File: src/rtl/mem_arb_pkg.sv
// rtl/mem_arb_pkg.sv - shared types and constants for the unified memory arbiter
//
// Contents:
//   owner_e             which requester's response comes back next cycle
//   STARVE_MAX_DEFAULT  default fetch starvation limit
//   STARVE_CNT_W        width of the starvation counter
package mem_arb_pkg;

  typedef enum logic [1:0] {
    OWN_IDLE = 2'd0,
    OWN_IF   = 2'd1,
    OWN_D    = 2'd2
  } owner_e;

  localparam int STARVE_MAX_DEFAULT = 4;
  localparam int STARVE_CNT_W       = 4;

endpackage

File: src/rtl/unified_mem_arbiter_if.sv
// rtl/unified_mem_arbiter_if.sv - fetch, data and RAM signal bundle for the arbiter
//
// Groups:
//   fetch : if_req, if_addr -> if_gnt, if_rvalid, if_rdata
//   data  : d_req, d_we, d_addr, d_wdata, d_wstrb -> d_gnt, d_rvalid, d_rdata
//   ram   : mem_en, mem_we, mem_addr, mem_wdata, mem_wstrb <- mem_rdata
// Modports:
//   slave  : the arbiter's view
//   master : the requesters' and RAM's view
interface unified_mem_arbiter_if #(
  parameter int ADDR_W = 32,
  parameter int DATA_W = 32
);

  logic                  if_req;
  logic [ADDR_W-1:0]     if_addr;
  logic                  if_gnt;
  logic                  if_rvalid;
  logic [DATA_W-1:0]     if_rdata;

  logic                  d_req;
  logic                  d_we;
  logic [ADDR_W-1:0]     d_addr;
  logic [DATA_W-1:0]     d_wdata;
  logic [DATA_W/8-1:0]   d_wstrb;
  logic                  d_gnt;
  logic                  d_rvalid;
  logic [DATA_W-1:0]     d_rdata;

  logic                  mem_en;
  logic                  mem_we;
  logic [ADDR_W-1:0]     mem_addr;
  logic [DATA_W-1:0]     mem_wdata;
  logic [DATA_W/8-1:0]   mem_wstrb;
  logic [DATA_W-1:0]     mem_rdata;

  modport slave (
    input  if_req, if_addr,
    output if_gnt, if_rvalid, if_rdata,
    input  d_req, d_we, d_addr, d_wdata, d_wstrb,
    output d_gnt, d_rvalid, d_rdata,
    output mem_en, mem_we, mem_addr, mem_wdata, mem_wstrb,
    input  mem_rdata
  );

  modport master (
    output if_req, if_addr,
    input  if_gnt, if_rvalid, if_rdata,
    output d_req, d_we, d_addr, d_wdata, d_wstrb,
    input  d_gnt, d_rvalid, d_rdata,
    input  mem_en, mem_we, mem_addr, mem_wdata, mem_wstrb,
    output mem_rdata
  );

endinterface

File: src/rtl/mem_arb_perf.sv
// rtl/mem_arb_perf.sv - contention and fetch-stall event counters
//
// Ports:
//   clk, reset       clock, synchronous active-high reset
//   if_req, d_req    current requests
//   if_gnt           fetch grant this cycle
//   conflict_count   cycles with both requests high (wraps at 2^32)
//   if_stall_count   cycles with fetch requesting but not granted (wraps at 2^32)
module mem_arb_perf (
  input  logic        clk,
  input  logic        reset,
  input  logic        if_req,
  input  logic        d_req,
  input  logic        if_gnt,
  output logic [31:0] conflict_count,
  output logic [31:0] if_stall_count
);

  always_ff @(posedge clk) begin
    if (reset) begin
      conflict_count <= '0;
      if_stall_count <= '0;
    end else begin
      if (if_req && d_req)
        conflict_count <= conflict_count + 32'd1;
      if (if_req && !if_gnt)
        if_stall_count <= if_stall_count + 32'd1;
    end
  end

endmodule

File: src/rtl/unified_mem_arbiter.sv
// rtl/unified_mem_arbiter.sv - single-port RAM arbiter for instruction fetch and load/store
//
// Grants at most one of fetch/data per cycle (data first, fetch forced after
// STARVE_MAX consecutive denied cycles) and routes the 1-cycle RAM response
// back to whichever requester owned the access.
//
// Ports:
//   clk, reset        clock, synchronous active-high reset
//   bus               unified_mem_arbiter_if.slave (fetch, data and RAM sides)
//   conflict_count    only with ARB_PERF_EN: cycles with both requests high
//   if_stall_count    only with ARB_PERF_EN: cycles fetch requested but was denied
// Optional feature macro: ARB_PERF_EN
module unified_mem_arbiter
  import mem_arb_pkg::*;
#(
  parameter int ADDR_W     = 32,
  parameter int DATA_W     = 32,
  parameter int STARVE_MAX = STARVE_MAX_DEFAULT
) (
  input  logic                    clk,
  input  logic                    reset,
  unified_mem_arbiter_if.slave    bus
`ifdef ARB_PERF_EN
  ,
  output logic [31:0]             conflict_count,
  output logic [31:0]             if_stall_count
`endif
);

  localparam int STRB_W = DATA_W / 8;
  localparam logic [STARVE_CNT_W-1:0] STARVE_LIM = STARVE_CNT_W'(STARVE_MAX);

  owner_e                  owner;
  logic [STARVE_CNT_W-1:0] starve_cnt;

  logic                    fetch_wins;
  logic                    if_gnt;
  logic                    d_gnt;
  logic [ADDR_W-1:0]       cmd_addr;
  logic [DATA_W-1:0]       cmd_wdata;
  logic [STRB_W-1:0]       cmd_wstrb;
  logic                    cmd_we;

  // Fetch takes the slot when it is alone or has been starved long enough;
  // otherwise data owns it. Reset masks both grants regardless of requests.
  always_comb begin
    fetch_wins = bus.if_req && (!bus.d_req || (starve_cnt == STARVE_LIM));
    if_gnt     = !reset && fetch_wins;
    d_gnt      = !reset && bus.d_req && !fetch_wins;

    cmd_addr   = if_gnt ? bus.if_addr : bus.d_addr;
    cmd_we     = d_gnt && bus.d_we;
    cmd_wdata  = bus.d_wdata;
    cmd_wstrb  = d_gnt ? bus.d_wstrb : '0;
  end

  assign bus.if_gnt    = if_gnt;
  assign bus.d_gnt     = d_gnt;
  assign bus.mem_en    = if_gnt || d_gnt;
  assign bus.mem_we    = cmd_we;
  assign bus.mem_addr  = cmd_addr;
  assign bus.mem_wdata = cmd_wdata;
  assign bus.mem_wstrb = cmd_wstrb;

  // The owner register is updated at the reset edge too late to cancel a
  // response already pending, so rvalid is also masked while reset is high.
  assign bus.if_rvalid = (owner == OWN_IF) && !reset;
  assign bus.d_rvalid  = (owner == OWN_D) && !reset;
  assign bus.if_rdata  = bus.mem_rdata;
  assign bus.d_rdata   = bus.mem_rdata;

  always_ff @(posedge clk) begin
    if (reset) begin
      owner      <= OWN_IDLE;
      starve_cnt <= '0;
    end else begin
      if (if_gnt)
        owner <= OWN_IF;
      else if (d_gnt)
        owner <= OWN_D;
      else
        owner <= OWN_IDLE;

      if (!bus.if_req || if_gnt)
        starve_cnt <= '0;
      else if (starve_cnt != STARVE_LIM)
        starve_cnt <= starve_cnt + 1'b1;
    end
  end

`ifdef ARB_PERF_EN
  mem_arb_perf u_perf (
    .clk            (clk),
    .reset          (reset),
    .if_req         (bus.if_req),
    .d_req          (bus.d_req),
    .if_gnt         (if_gnt),
    .conflict_count (conflict_count),
    .if_stall_count (if_stall_count)
  );
`endif

endmodule

File: src/flat_wrapper.sv
// flat-port wrapper written by rule: the top's interface ports become plain ports
module unified_mem_arbiter_flat import mem_arb_pkg::*;
#(
  parameter int ADDR_W     = 32,
  parameter int DATA_W     = 32,
  parameter int STARVE_MAX = STARVE_MAX_DEFAULT
)
  (clk, reset, bus_if_req, bus_if_addr, bus_if_gnt, bus_if_rvalid, bus_if_rdata, bus_d_req, bus_d_we, bus_d_addr, bus_d_wdata, bus_d_wstrb, bus_d_gnt, bus_d_rvalid, bus_d_rdata, bus_mem_en, bus_mem_we, bus_mem_addr, bus_mem_wdata, bus_mem_wstrb, bus_mem_rdata);
  unified_mem_arbiter_if #(.ADDR_W(ADDR_W), .DATA_W(DATA_W)) bus_i ();
  input  logic clk;
  input  logic reset;
  input wire logic [$bits(bus_i.if_req)-1:0] bus_if_req;
  input wire logic [$bits(bus_i.if_addr)-1:0] bus_if_addr;
  output wire logic [$bits(bus_i.if_gnt)-1:0] bus_if_gnt;
  output wire logic [$bits(bus_i.if_rvalid)-1:0] bus_if_rvalid;
  output wire logic [$bits(bus_i.if_rdata)-1:0] bus_if_rdata;
  input wire logic [$bits(bus_i.d_req)-1:0] bus_d_req;
  input wire logic [$bits(bus_i.d_we)-1:0] bus_d_we;
  input wire logic [$bits(bus_i.d_addr)-1:0] bus_d_addr;
  input wire logic [$bits(bus_i.d_wdata)-1:0] bus_d_wdata;
  input wire logic [$bits(bus_i.d_wstrb)-1:0] bus_d_wstrb;
  output wire logic [$bits(bus_i.d_gnt)-1:0] bus_d_gnt;
  output wire logic [$bits(bus_i.d_rvalid)-1:0] bus_d_rvalid;
  output wire logic [$bits(bus_i.d_rdata)-1:0] bus_d_rdata;
  output wire logic [$bits(bus_i.mem_en)-1:0] bus_mem_en;
  output wire logic [$bits(bus_i.mem_we)-1:0] bus_mem_we;
  output wire logic [$bits(bus_i.mem_addr)-1:0] bus_mem_addr;
  output wire logic [$bits(bus_i.mem_wdata)-1:0] bus_mem_wdata;
  output wire logic [$bits(bus_i.mem_wstrb)-1:0] bus_mem_wstrb;
  input wire logic [$bits(bus_i.mem_rdata)-1:0] bus_mem_rdata;
  assign bus_i.if_req = bus_if_req;
  assign bus_i.if_addr = bus_if_addr;
  assign bus_if_gnt = bus_i.if_gnt;
  assign bus_if_rvalid = bus_i.if_rvalid;
  assign bus_if_rdata = bus_i.if_rdata;
  assign bus_i.d_req = bus_d_req;
  assign bus_i.d_we = bus_d_we;
  assign bus_i.d_addr = bus_d_addr;
  assign bus_i.d_wdata = bus_d_wdata;
  assign bus_i.d_wstrb = bus_d_wstrb;
  assign bus_d_gnt = bus_i.d_gnt;
  assign bus_d_rvalid = bus_i.d_rvalid;
  assign bus_d_rdata = bus_i.d_rdata;
  assign bus_mem_en = bus_i.mem_en;
  assign bus_mem_we = bus_i.mem_we;
  assign bus_mem_addr = bus_i.mem_addr;
  assign bus_mem_wdata = bus_i.mem_wdata;
  assign bus_mem_wstrb = bus_i.mem_wstrb;
  assign bus_i.mem_rdata = bus_mem_rdata;
  unified_mem_arbiter #(.ADDR_W(ADDR_W), .DATA_W(DATA_W), .STARVE_MAX(STARVE_MAX)) u_core (.clk(clk), .reset(reset), .bus(bus_i));
endmodule
File: config.mk
export PLATFORM = ihp-sg13g2
export DESIGN_NAME = unified_mem_arbiter_flat
export DESIGN_NICKNAME = d
export VERILOG_FILES = /design/src/rtl/mem_arb_pkg.sv /design/src/rtl/unified_mem_arbiter_if.sv /design/src/rtl/mem_arb_perf.sv /design/src/rtl/unified_mem_arbiter.sv /design/src/flat_wrapper.sv
export SDC_FILE = /design/constraint.sdc
export NUM_CORES = 1
export LEC_CHECK = 0
export BUFFER_PORTS_ARGS = -buffer_cell sg13g2_buf_4
export CORE_UTILIZATION = 38
export CTS_CLUSTER_DIAMETER = 40
export DETAILED_ROUTE_END_ITERATION = 10
export PLACE_DENSITY = 0.83
export SYNTH_ARGS = -nofsm -noshare
export SYNTH_HDL_FRONTEND = slang
export SYNTH_SLANG_ARGS = --single-unit
File: constraint.sdc
create_clock -name clk -period 1.1 [get_ports clk]
set_input_delay 0.11 -clock clk [delete_from_list [all_inputs] [get_ports clk]]
set_output_delay 0.11 -clock clk [all_outputs]
set_load 0.05 [all_outputs]
After elaboration in Yosys (flattened, before gate mapping)
Index checks and enable logic that the tools add are counted.
{ "op_classes": {"add_sub_neg": 1, "n_eq_ne": 4, "muxes": 4, "reduce_logical": 16} }
{ "ops": {"columns": ["cell", "n"], "rows": [
  ["2-to-1 mux 32 bit", 1],
  ["logical AND 1 bit", 7],
  ["adder 4 x 1 -> 4 bit, second input constant", 1],
  ["equality test 4 x 3 -> 1 bit, second input constant", 1],
  ["logical NOT 1 bit", 4],
  ["2-to-1 mux 4 bit", 1],
  ["inequality test 4 x 3 -> 1 bit, second input constant", 1],
  ["OR reduction 2 bit", 2],
  ["logical OR 1 bit", 3],
  ["equality test 2 x 1 -> 1 bit, second input constant", 1],
  ["equality test 2 bit, second input constant", 1],
  ["2-to-1 mux 2 bit", 1],
  ["2-to-1 mux 1 bit", 1]
]} }
{ "totals": {"register_bits": 6, "input_bits": 137, "output_inout_bits": 138, "wordCells": 28} }

Longest topological paths before layout
Gate-level depths: netlist of run 1.
{ "logic_depth": {"depth_word": 7, "depth_mapped": 6, "depth_no_buf": 3} }

Least setup slack after synthesis of run 1
OpenSTA, ideal clock, no wires.
{ "synth_path": {"kind": "reg-to-output", "start": "register u_core.starve_cnt[1]", "end": "output bus_mem_addr[10]", "arrival_ps": 1095, "required_ps": 990, "path_slack_ps": -105, "path_stages_with_launch": 7, "n_path_buf": 3, "path_cell_list": "dfrbpq_1 -> or2_1 -> buf_4 -> buf_16 -> buf_16 -> o21ai_1 -> nand4_1"} }
{ "synth_between": {"elab_chain_cells": 5} }
{ "synth_lines": {"columns": ["item", "line_no", "source"], "rows": [
  ["start, declared", "unified_mem_arbiter.sv:34", "logic [STARVE_CNT_W-1:0] starve_cnt;"],
  ["start signal, assigned", "unified_mem_arbiter.sv:87", "starve_cnt <= starve_cnt + 1'b1;"],
  ["equality test 4 x 3 -> 1 bit", "unified_mem_arbiter.sv:47", "fetch_wins = bus.if_req && (!bus.d_req || (starve_cnt == STARVE_LIM));"],
  ["logical OR 1 bit", "unified_mem_arbiter.sv:47", null],
  ["logical AND 1 bit", "unified_mem_arbiter.sv:47", null],
  ["logical AND 1 bit", "unified_mem_arbiter.sv:48", "if_gnt = !reset && fetch_wins;"],
  ["2-to-1 mux 32 bit", "unified_mem_arbiter.sv:51", "cmd_addr = if_gnt ? bus.if_addr : bus.d_addr;"],
  ["end, declared", "flat_wrapper.sv:27", "output wire logic [$bits(bus_i.mem_addr)-1:0] bus_mem_addr;"]
]} }
No other way between the ends.

Final worst setup path of run 1
Same ends and word-level chain as after synthesis.

==> results of run 1 <==
logic make-up after synthesis:
group / after synthesis / synth area share [%]
DFF: 6 / 7.638
and+or+nand+nor: 183 / 47.85
xor gates and xnor gates: 2 / 0.7544
other: 1 / 0.1886
buffers and inverters: 170 / 34.84
AOI/OAI and AO/OA: 37 / 8.722
per-layer routing:
| layer | vias to the layer above | GRT usage (%) | share of wire (%) |
|---|---|---|---|
| Metal1 | 1366 | - | - |
| Metal2 | 1196 | 20.30 | 54 |
| Metal3 | 111 | 12.08 | 42 |
| Metal4 | 0 | 0.3580 | 3.7 |
| Metal5 | - | 0 | 0 |
final cells by class:
type                    instances  share of cell area (%)
tie cells                       6                  0.7653
multi-input cells             222                   39.57
repair buffers                181                   49.43
inverters                      42                   4.050
flip-flops and latches          6                   5.293
clock buffers                   4                  0.8929
sequential cells by signal (all words and copies together), names as in the netlist:
register           count
u_core.owner           2
u_core.starve_cnt      4
synthesized netlist by cell type:
library cell / count
inv_2: 1
nand2b_1: 2
inv_1: 41
or4_1: 32
xor2_1: 1
nand4_1: 32
a21oi_1: 4
nor3_2: 1
dfrbpq_1: 6
buf_16: 3
buf_1: 112
buf_2: 5
nand2b_2: 1
buf_4: 8
xnor2_1: 1
nor2_1: 5
or2_1: 3
and2_1: 32
tiehi: 1
nor3_1: 9
nor2b_2: 1
nand2_1: 32
nand3_1: 33
o21ai_1: 33
where the power goes:
part           total (W)  internal (W)  switching, W
clock           0.000168      0.000110     0.0000580
sequential      0.000303      0.000302    0.00000144
combinational   0.000754      0.000345      0.000408
total            0.00122      0.000757      0.000468
stage by stage:
step	hold slack, ps	setup TNS [ps]	std cells	power [W]	worst slack [ps]
after global placement	220.2	0	445	0.001020	56.96
after detailed placement	220.2	-7.536	445	0.001033	-7.536
after CTS	152.0	-2825	459	0.001220	-113.1
final	149.0	-2863	461	0.001225	-110.0
after floorplan	263.4	-2225	404	0.001044	-78.44
after global routing	169.6	-5284	461	0.001291	-172.2
placed cells by master, fill, tap and decap left out:
cell / n
nand3_1: 33
or2_1: 2
xnor2_1: 1
buf_16: 9
inv_2: 1
a21oi_1: 3
tiehi: 6
dfrbpq_1: 2
xor2_1: 1
nand2b_1: 1
nor2_2: 1
nor2_1: 4
buf_1: 30
or4_1: 32
o21ai_1: 33
buf_4: 117
or2_2: 1
and2_1: 32
buf_2: 10
nor3_1: 5
nand2_1: 32
nand2b_2: 2
buf_8: 19
a21oi_2: 1
inv_1: 41
dfrbpq_2: 4
nor2b_2: 1
nand4_1: 32
nor3_2: 5
timing repair:
item	4_1_cts	5_1_grt
resized for setup	42	24
pin swaps	56	32
setup buffers	10	3
setup endpoints to repair	39	39
how the worst max path moves through the flow:
stage | endpoint | start
2_1_floorplan | bus_mem_addr[16] | u_core.starve_cnt[1]$_SDFFE_PP0P_
3_3_place_gp | bus_mem_addr[8] | u_core.starve_cnt[1]$_SDFFE_PP0P_
3_5_place_dp | bus_mem_addr[22] | u_core.starve_cnt[0]$_SDFFE_PP0P_
4_1_cts | bus_mem_addr[10] | u_core.starve_cnt[3]$_SDFFE_PP0P_
5_1_grt | bus_mem_addr[31] | u_core.starve_cnt[1]$_SDFFE_PP0P_
6_report | bus_mem_addr[10] | u_core.starve_cnt[1]$_SDFFE_PP0P_
==> results.sh, run 1 <==
export IMPL_rows=26
export IMPL_drc=0
export IMPL_core_area_mm2=0.009859
export IMPL_drtIter0Drc=178
export IMPL_nFillCells=583
export IMPL_grt_usage_pct=7.937
export IMPL_peakVddDrop_mv=4.273
export IMPL_wl_metal4_um=419
export IMPL_status="finished with violations"
export IMPL_slew_limit_headroom_pct=93.04
export IMPL_multi_input_area_mm2=0.002252
export IMPL_clock_latency_ps=160
export IMPL_synthToLayoutAreaGrowth_pct=47.85
export IMPL_die_h_um=135.6
export IMPL_max_slew_worst_pin_slew_ps=174.5
export IMPL_crit_path_start_kind="flip-flop"
export IMPL_power_leakage_nw=312.5
export IMPL_design_area_mm2=0.005690
export IMPL_crit_chain="or2_2 > buf_8 > buf_8 > or4_1 > nand4_1 > buf_4"
export IMPL_netlist_area_leader_share_pct=21.12
export IMPL_rsz0062_at_grt="yes"
export IMPL_num_io_pins=275
export IMPL_setup_slack_ps=-110.0
export IMPL_syn_area_mm2=0.003848
export IMPL_hold_buffers=0
export IMPL_regArea_um2=301.2
export IMPL_r2r_start="u_core.starve_cnt[1]$_SDFFE_PP0P_"
export IMPL_p_per_area_mw_per_mm2=215.3
export IMPL_cp_end_kind="output port"
export IMPL_tritoncts="built"
export IMPL_ctsRootBufferMaster="buf_4"
export IMPL_antenna_found_initial=0
export IMPL_synth_seq_cells=6
export IMPL_avgRoutedWirePerCell_um=24.62
export IMPL_gp_congestion=0.5338
export IMPL_postPlaceCellArea_mm2=0.004928
export IMPL_cts_htree_levels=1
export IMPL_wl_metal3_um=4770
export IMPL_rrSetupSlack_ps=160
export IMPL_worst_path_dominant_cell_family="simple AND/OR/NAND/NOR gates"
export IMPL_overflow=0
export IMPL_ys_warn_count=1
export IMPL_critPathSlowestCell="or4_1"
export IMPL_hold_viol_final=0
export IMPL_fmax_mhz=826.5
export IMPL_finalCritPeriodShare_pct=110.0
export IMPL_hp_start="bus_d_req"
export IMPL_skew_ps=2.406
export IMPL_postRouteAntennaNets=0
export IMPL_numPortBuffers=114
export IMPL_holdPathStages=2
export IMPL_holdPathEnd="u_core.owner[0]$_SDFF_PP0_"
export IMPL_crit_arrival_ps=1100
export IMPL_hpwlAfterDp_um=9319
export IMPL_post_route_util_pct=57.71
export IMPL_grt_pass1_wl_um=17160
export IMPL_worst_path_stages=6
export IMPL_finalSetupViolCount=39
export IMPL_drv_fanout=0
export IMPL_hp_class="input pin to flip-flop"
export IMPL_yosysSeqAreaShare_pct=7.638
export IMPL_path_class="flip-flop to output port"
export IMPL_required_ps=990
export IMPL_path_clk_slew_ps=30
export IMPL_fin_nets=599
export IMPL_layout_drive_gt1_share_pct=37.09
export IMPL_yosys_area_top_type="buf_1"
export IMPL_dr_pass1_iters=4
export IMPL_r2r_cells=6
export IMPL_cts_made_buffers=3
export IMPL_wl_metal2_um=6159
export IMPL_vias_per_cell=5.798
export IMPL_die_area_mm2=0.01840
export IMPL_cp_common_cell="buf_8"
export IMPL_synth_top_cells_by_area="buf_1 (21%), or4_1 (12%), nand4_1 (9.1%)"
export IMPL_grt_max_degree=9
export IMPL_cp_max_fo=8
export IMPL_cap_violations=0
export IMPL_cts_buffer_depth=2
export IMPL_diodes=0
export IMPL_die_w_um=135.6
export IMPL_r2r_end="u_core.owner[0]$_SDFF_PP0_"
export IMPL_synthDistinctLibCells=24
export IMPL_grt_pass1_vias=2672
export IMPL_cts_sink_count=6
export IMPL_start_util_pct=39.03
export IMPL_wl_um=11350
export IMPL_syn_instance_count=399
export IMPL_crit_buf_inv=3
export IMPL_cpPeakStageDelay_ps=190
export IMPL_taps=0
export IMPL_failed_checks="setup timing"
export IMPL_min_period_ps=1210
export IMPL_vias=2673
export IMPL_maxSlewViolCount=0
export IMPL_syn_avg_cell_area_um2=9.645
Note: power is estimated with default switching activity, not from simulation.
==> run 2: changes to the inputs <==
--- a/config.mk
+++ b/config.mk
@@ -5,11 +5,12 @@
 export SDC_FILE = /design/constraint.sdc
 export NUM_CORES = 1
 export LEC_CHECK = 0
+export ABC_AREA = 1
 export BUFFER_PORTS_ARGS = -buffer_cell sg13g2_buf_4
-export CORE_UTILIZATION = 38
+export CORE_UTILIZATION = 29
 export CTS_CLUSTER_DIAMETER = 40
 export DETAILED_ROUTE_END_ITERATION = 10
-export PLACE_DENSITY = 0.83
+export PLACE_DENSITY = 0.84
 export SYNTH_ARGS = -nofsm -noshare
 export SYNTH_HDL_FRONTEND = slang
 export SYNTH_SLANG_ARGS = --single-unit
==> constraint.sdc (replaced) <==
create_clock -name clk -period 1.1 [get_ports clk]
set_input_delay 0.055 -clock clk [delete_from_list [all_inputs] [get_ports clk]]
set_output_delay 0.055 -clock clk [all_outputs]
set_load 0.05 [all_outputs]
==> run 2 against run 1 <==
Compared with the run above: the flow still finishes with violations (setup timing); via count shrank 41%; hold slack lost 39 ps; sequential cell count is the same; utilization grew 0.43 points; register-to-register slack lost 40 ps; critical endpoint is now bus_mem_addr[25]; clock skew grew 0.74 ps; cell area shrank 26%.
==> results.sh, run 2 <==
export IMPL_cts_made_buffers=3
export IMPL_dr_max_layer_used="Metal4"
export IMPL_hold_viol_final=0
export IMPL_cts_sink_count=6
export IMPL_overflow=0
export IMPL_cp_max_fo=6
export IMPL_synth_most_common_cell="buf_1"
export IMPL_yosysSeqAreaShare_pct=13.14
export IMPL_start_util_pct=30.79
export IMPL_grt_pass1_vias=1587
export IMPL_drv_fanout=0
export IMPL_grt_max_degree=9
export IMPL_synth_common_cells="buf_1 (106), nand2_1 (68), nand4_1 (32)"
export IMPL_synthDistinctLibCells=20
export IMPL_setup_slack_ps=-73.26
export IMPL_skew_ps=3.145
export IMPL_wl_metal3_um=3174
export IMPL_taps=0
export IMPL_path_class="flip-flop to output port"
export IMPL_cell_internal_pwr_w=0.0007958
export IMPL_vias=1572
export IMPL_max_slew_worst_pin_slew_ps=228.9
export IMPL_synthToLayoutAreaGrowth_pct=88.81
export IMPL_numPlacedInstances=281
export IMPL_wl_um=8576
export IMPL_instances_no_fill=298
export IMPL_vias_per_cell=5.275
export IMPL_slew_limit_headroom_pct=90.87
export IMPL_final_cell_mix="buf_4 (81), nand2_2 (60), buf_8 (45), nand4_1 (32), buf_1 (22)"
export IMPL_cts_htree_levels=1
export IMPL_p_per_area_mw_per_mm2=285.4
export IMPL_p_sw_share_pct=33.98
export IMPL_syn_area_mm2=0.002237
export IMPL_dr_pass1_iters=4
export IMPL_syn_avg_cell_area_um2=9.021
export IMPL_failed_checks="setup timing"
export IMPL_grt_usage_pct=6.984
export IMPL_finalCritPeriodShare_pct=106.7
export IMPL_die_w_um=122.8
export IMPL_status="finished with violations"
export IMPL_synth_top_cells_by_area="buf_1 (34%), nand2_1 (22%), nand4_1 (16%)"
export IMPL_drtIter0Drc=72
export IMPL_rsz0062_at_grt="yes"
export IMPL_holdWs_ps=110.0
export IMPL_numPortBuffers=114
export IMPL_synth_ff_type="dfrbpq_1"
export IMPL_syn_instance_count=248
export IMPL_final_common_cell="buf_4"
export IMPL_num_io_pins=275
export IMPL_hp_class="input pin to output port"
export IMPL_finalSetupViolCount=38
export IMPL_rows=22
export IMPL_cp_end_kind="output port"
export IMPL_netlist_area_leader_share_pct=34.39
export IMPL_diodes=0
export IMPL_wl_metal2_um=5202
export IMPL_hpwlAfterDp_um=6658
export IMPL_peakVddDrop_mv=5.097
export IMPL_largest_register_ffs=4
export IMPL_crit_arrival_ps=1120
export IMPL_antenna_found_initial=0
export IMPL_clockPowerShare_pct=12.9
export IMPL_core_area_mm2=0.007265
export IMPL_cts_buffer_depth=2
export IMPL_drc=0
export IMPL_yosys_area_top_type="buf_1"
export IMPL_clock_latency_ps=160
export IMPL_power_leakage_nw=244.1
export IMPL_p_switching_w=0.0004097
export IMPL_avgRoutedWirePerCell_um=28.78
export IMPL_top_register="u_core.starve_cnt"
export IMPL_synth_seq_cells=6
export IMPL_postRouteAntennaNets=0
export IMPL_maxSlewViolCount=0
export IMPL_wl_metal4_um=200
export IMPL_ctsRootBufferMaster="buf_4"
export IMPL_cap_violations=0
export IMPL_fin_nets=437
export IMPL_comb_power_share_pct=61.9
export IMPL_required_ps=1040
export IMPL_layout_drive_gt1_share_pct=69.13
export IMPL_nFillCells=406
export IMPL_top_regs="u_core.starve_cnt x4, u_core.owner x2"
export IMPL_gp_congestion=0.5723
export IMPL_crit_path_start_kind="flip-flop"
export IMPL_grt_pass1_wl_um=11740
export IMPL_tritoncts="built"
export IMPL_path_clk_slew_ps=30
export IMPL_ys_warn_count=1
export IMPL_min_period_ps=1173
export IMPL_fmax_mhz=852.3
export IMPL_power_frac_seq_pct=25.1
export IMPL_hold_buffers=0
export IMPL_die_h_um=122.8
export IMPL_die_area_mm2=0.01509
## run 2: final cells by class
class / count / area [um2] / share of cell area [%]
Sequential cell: 6 / 297.6 / 7.045
Clock buffer: 3 / 43.55 / 1.031
Tie cell: 6 / 43.55 / 1.031
Multi-Input combinational cell: 122 / 1292 / 30.58
Inverter: 8 / 48.99 / 1.160
Timing Repair Buffer: 153 / 2498 / 59.15
## run 2: kinds of logic (layout without fill, tap and decap cells)
| family | after synthesis | count (layout) | synth area share [%] |
|---|---|---|---|
| compound gates | 1 | 1 | 0.4055 |
| xor+xnor | 2 | 2 | 1.298 |
| buf+inv | 119 | 164 | 39.17 |
| flops | 6 | 6 | 13.14 |
| other cells | 1 | 6 | 0.3244 |
| simple gates | 119 | 119 | 45.66 |
## run 2: power groups by stage
stage          combinational [W]  sequential, W  clock (W)
3_3_place_gp            0.000563       0.000305          0
2_1_floorplan           0.000637       0.000305          0
3_5_place_dp            0.000568       0.000305          0
4_1_cts                 0.000698       0.000303   0.000159
6_report                0.000747       0.000303   0.000156
5_1_grt                 0.000781       0.000303   0.000168
## run 2: metrics by stage
step	power (W)	setup TNS (ps)	setup slack, ps	area, um2	utilization (%)
6_report	0.001206	-2079	-73.26	4224	58.14
5_1_grt	0.001252	-5286	-170.2	4224	58.14
4_1_cts	0.001161	-944.9	-52.43	3954	54.42
3_5_place_dp	0.0008730	0	80.93	3315	45.63
3_3_place_gp	0.0008683	0	110.4	3315	45.63
2_1_floorplan	0.0009420	0	117.6	2273	-
## run 2: path summary, 6_finish.rpt
| kind | start | to | slack, ps | cells past startpoint |
|---|---|---|---|---|
| worst max register to register | u_core.starve_cnt[2]$_SDFFE_PP0P_ | u_core.starve_cnt[0]$_SDFFE_PP0P_ | 120 | 8 |
| worst max-delay path | u_core.starve_cnt[2]$_SDFFE_PP0P_ | bus_mem_addr[25] | -70 | 10 |
| worst min-delay path | bus_d_wdata[18] | bus_mem_wdata[18] | 110 | 0 |
| worst min register to register | u_core.starve_cnt[0]$_SDFFE_PP0P_ | u_core.starve_cnt[0]$_SDFFE_PP0P_ | 360 | 2 |
## run 2: repair_timing
action                                  4_1_cts  5_1_grt
setup buffers                                 9        6
endpoints found under the setup margin       38       40
hold endpoints to repair                      0        0
gates cloned                                  0        0
pin swaps                                     3        5
resized for setup                            94       35
## run 2: critical path: stages, from the launching register on
cell and delay, ps:
dfrbpq_2 190, inv_2 30, nor2_2 80, nand2_2 60, nand2_2 60, nand3_1 130
buf_8 140, buf_8 90, nand2_2 30, nand2_2 60, buf_8 100
## run 2: per-layer routing
metal	track usage, %	vias up
Metal4	0.2764	0
Metal5	0	-
Metal2	19.56	722
Metal1	-	799
Metal3	9.466	51
==> run 3: changes to the inputs <==
--- a/config.mk
+++ b/config.mk
@@ -7,10 +7,12 @@
 export LEC_CHECK = 0
 export ABC_AREA = 1
 export BUFFER_PORTS_ARGS = -buffer_cell sg13g2_buf_4
+export CAP_MARGIN = 20
 export CORE_UTILIZATION = 29
 export CTS_CLUSTER_DIAMETER = 40
 export DETAILED_ROUTE_END_ITERATION = 10
 export PLACE_DENSITY = 0.84
+export SETUP_SLACK_MARGIN = 0.02
 export SYNTH_ARGS = -nofsm -noshare
 export SYNTH_HDL_FRONTEND = slang
 export SYNTH_SLANG_ARGS = --single-unit
==> run 3 against run 2 <==
Compared with the run above: the run still ends with setup timing unresolved; die area stayed put; sequential power hardly changed; count of clock-buffer cells in the layout stayed put; non-clock buffer count did not move; wire length up 0.54%; largest power group unchanged.
==> results.sh, run 3 (synthesis gave the netlist of run 2 again) <==
export IMPL_cell_internal_pwr_w=0.0007962
export IMPL_antenna_found_initial=0
export IMPL_ctsRootBufferMaster="buf_4"
export IMPL_drtIter0Drc=73
export IMPL_grt_usage_pct=7.037
export IMPL_failed_checks="setup timing"
export IMPL_hpwlAfterDp_um=6658
export IMPL_path_class="flip-flop to output port"
export IMPL_grt_pass1_vias=1591
export IMPL_hold_viol_final=0
export IMPL_final_common_cell="buf_4"
export IMPL_cap_violations=0
export IMPL_grt_max_degree=9
export IMPL_final_cell_mix="buf_4 (81), nand2_2 (60), buf_8 (45), nand4_1 (32), buf_1 (22)"
export IMPL_fin_tns_setup_ps=-2641
export IMPL_hp_class="input pin to output port"
export IMPL_cts_made_buffers=3
export IMPL_finalCritPeriodShare_pct=107.5
export IMPL_peakVddDrop_mv=3.857
export IMPL_slew_limit_headroom_pct=91.09
export IMPL_cts_htree_levels=1
export IMPL_synthToLayoutAreaGrowth_pct=89.05
export IMPL_max_slew_worst_pin_slew_ps=223.3
export IMPL_min_period_ps=1182
export IMPL_cts_buffer_depth=2
export IMPL_comb_power_share_pct=62.0
export IMPL_top_regs="u_core.starve_cnt x4, u_core.owner x2"
export IMPL_largest_register_ffs=4
export IMPL_vias=1580
export IMPL_status="finished with violations"
export IMPL_drc=0
export IMPL_die_h_um=122.8
export IMPL_drv_fanout=0
export IMPL_cts_sink_count=6
export IMPL_p_per_area_mw_per_mm2=285.1
export IMPL_power_frac_seq_pct=25.2
export IMPL_clockPowerShare_pct=12.8
export IMPL_grt_pass1_wl_um=11820
export IMPL_crit_arrival_ps=1130
export IMPL_finalSetupViolCount=39
export IMPL_tritoncts="built"
export IMPL_core_area_mm2=0.007265
export IMPL_path_clk_slew_ps=30
export IMPL_setup_slack_ps=-82.45
export IMPL_place_ws_ps=80.93
export IMPL_taps=0
export IMPL_required_ps=1040
export IMPL_gp_congestion=0.5723
export IMPL_clock_latency_ps=160
export IMPL_p_sw_share_pct=33.94
export IMPL_die_area_mm2=0.01509
export IMPL_crit_path_start_kind="flip-flop"
export IMPL_top_register="u_core.starve_cnt"
export IMPL_skew_ps=0.3333
export IMPL_layout_drive_gt1_share_pct=69.46
export IMPL_vias_per_cell=5.302
export IMPL_start_util_pct=30.79
export IMPL_fmax_mhz=845.7
export IMPL_overflow=0
export IMPL_dr_pass1_iters=4
export IMPL_rsz0062_at_grt="yes"
export IMPL_cp_max_fo=6
export IMPL_diodes=0
export IMPL_fin_nets=437
export IMPL_numPortBuffers=114
export IMPL_postRouteAntennaNets=0
export IMPL_cp_end_kind="output port"
export IMPL_maxSlewViolCount=0
export IMPL_power_leakage_nw=245.1
export IMPL_num_io_pins=275
export IMPL_avgRoutedWirePerCell_um=28.93
export IMPL_die_w_um=122.8
export IMPL_p_switching_w=0.0004091
export IMPL_rows=22
export IMPL_wl_um=8622
==> run 3: cell count changes in the layout (fill, tap and decap cells not counted) <==
cell      change
dfrbpq_1      -1
dfrbpq_2      +1
inv_2         -1
inv_4         +1
==> run 3: worst paths after layout <==
kind              slack (ps)                                 to  cells after the start                               from
setup / recovery         -80                   bus_mem_addr[19]                     10  u_core.starve_cnt[2]$_SDFFE_PP0P_
hold / removal           110                  bus_mem_wdata[18]                      0                    bus_d_wdata[18]
setup reg to reg         140         u_core.owner[0]$_SDFF_PP0_                      9  u_core.starve_cnt[2]$_SDFFE_PP0P_
hold reg to reg          360  u_core.starve_cnt[3]$_SDFFE_PP0P_                      2  u_core.starve_cnt[3]$_SDFFE_PP0P_
==> run 3: what timing repair did <==
action,4_1_cts,5_1_grt
hold buffers,0,0
gates resized for setup,99,32
pin swaps,3,5
setup endpoints to repair,39,40
setup buffers,10,4
==> run 3: layout make-up <==
| class | count | area [um2] |
|---|---|---|
| fillers | 401 | 3035 |
| clock buffers | 3 | 43.55 |
| multi-input cells | 122 | 1292 |
| tie cells | 6 | 43.55 |
| inverters | 8 | 52.62 |
| repair buffers | 153 | 2498 |
| flip-flops and latches | 6 | 299.4 |
==> run 3: worst max-delay path: stages, from the launching register on <==
cell	delay [ps]
dfrbpq_2	190
inv_2	30
nor2_2	80
nand2_2	60
nand2_2	60
nand3_1	140
buf_8	140
buf_8	90
nand2_1	40
nand2_2	50
buf_8	90
==> run 3: power groups by stage <==
stage,Clock (W),Sequential [W],Combinational [W]
after floorplan,0,0.000305,0.000637
after global placement,0,0.000305,0.000563
after detailed placement,0,0.000305,0.000568
after CTS,0.000159,0.000303,0.000703
after global routing,0.000167,0.000304,0.000782
final,0.000154,0.000304,0.000748
==> run 3: per-layer routing <==
| metal | GRT usage (%) | vias to the layer above | wire length, um |
|---|---|---|---|
| Metal5 | 0 | - | 0 |
| Metal4 | 0.2764 | 0 | 185 |
| Metal3 | 9.489 | 49 | 3182 |
| Metal2 | 19.78 | 731 | 5254 |
| Metal1 | - | 800 | - |
==> run 3: through the flow <==
stage / hold WS [ps] / total power [W] / std cells / area, um2 / utilization (%)
after floorplan: 197.8 / 0.0009420 / 253 / 2273 / -
after global placement: 110.2 / 0.0008683 / 281 / 3315 / 45.63
after detailed placement: 110.2 / 0.0008730 / 281 / 3315 / 45.63
after CTS: 110.2 / 0.001166 / 294 / 3981 / 54.80
after global routing: 110.3 / 0.001252 / 298 / 4229 / 58.22
final: 110.0 / 0.001206 / 298 / 4229 / 58.22
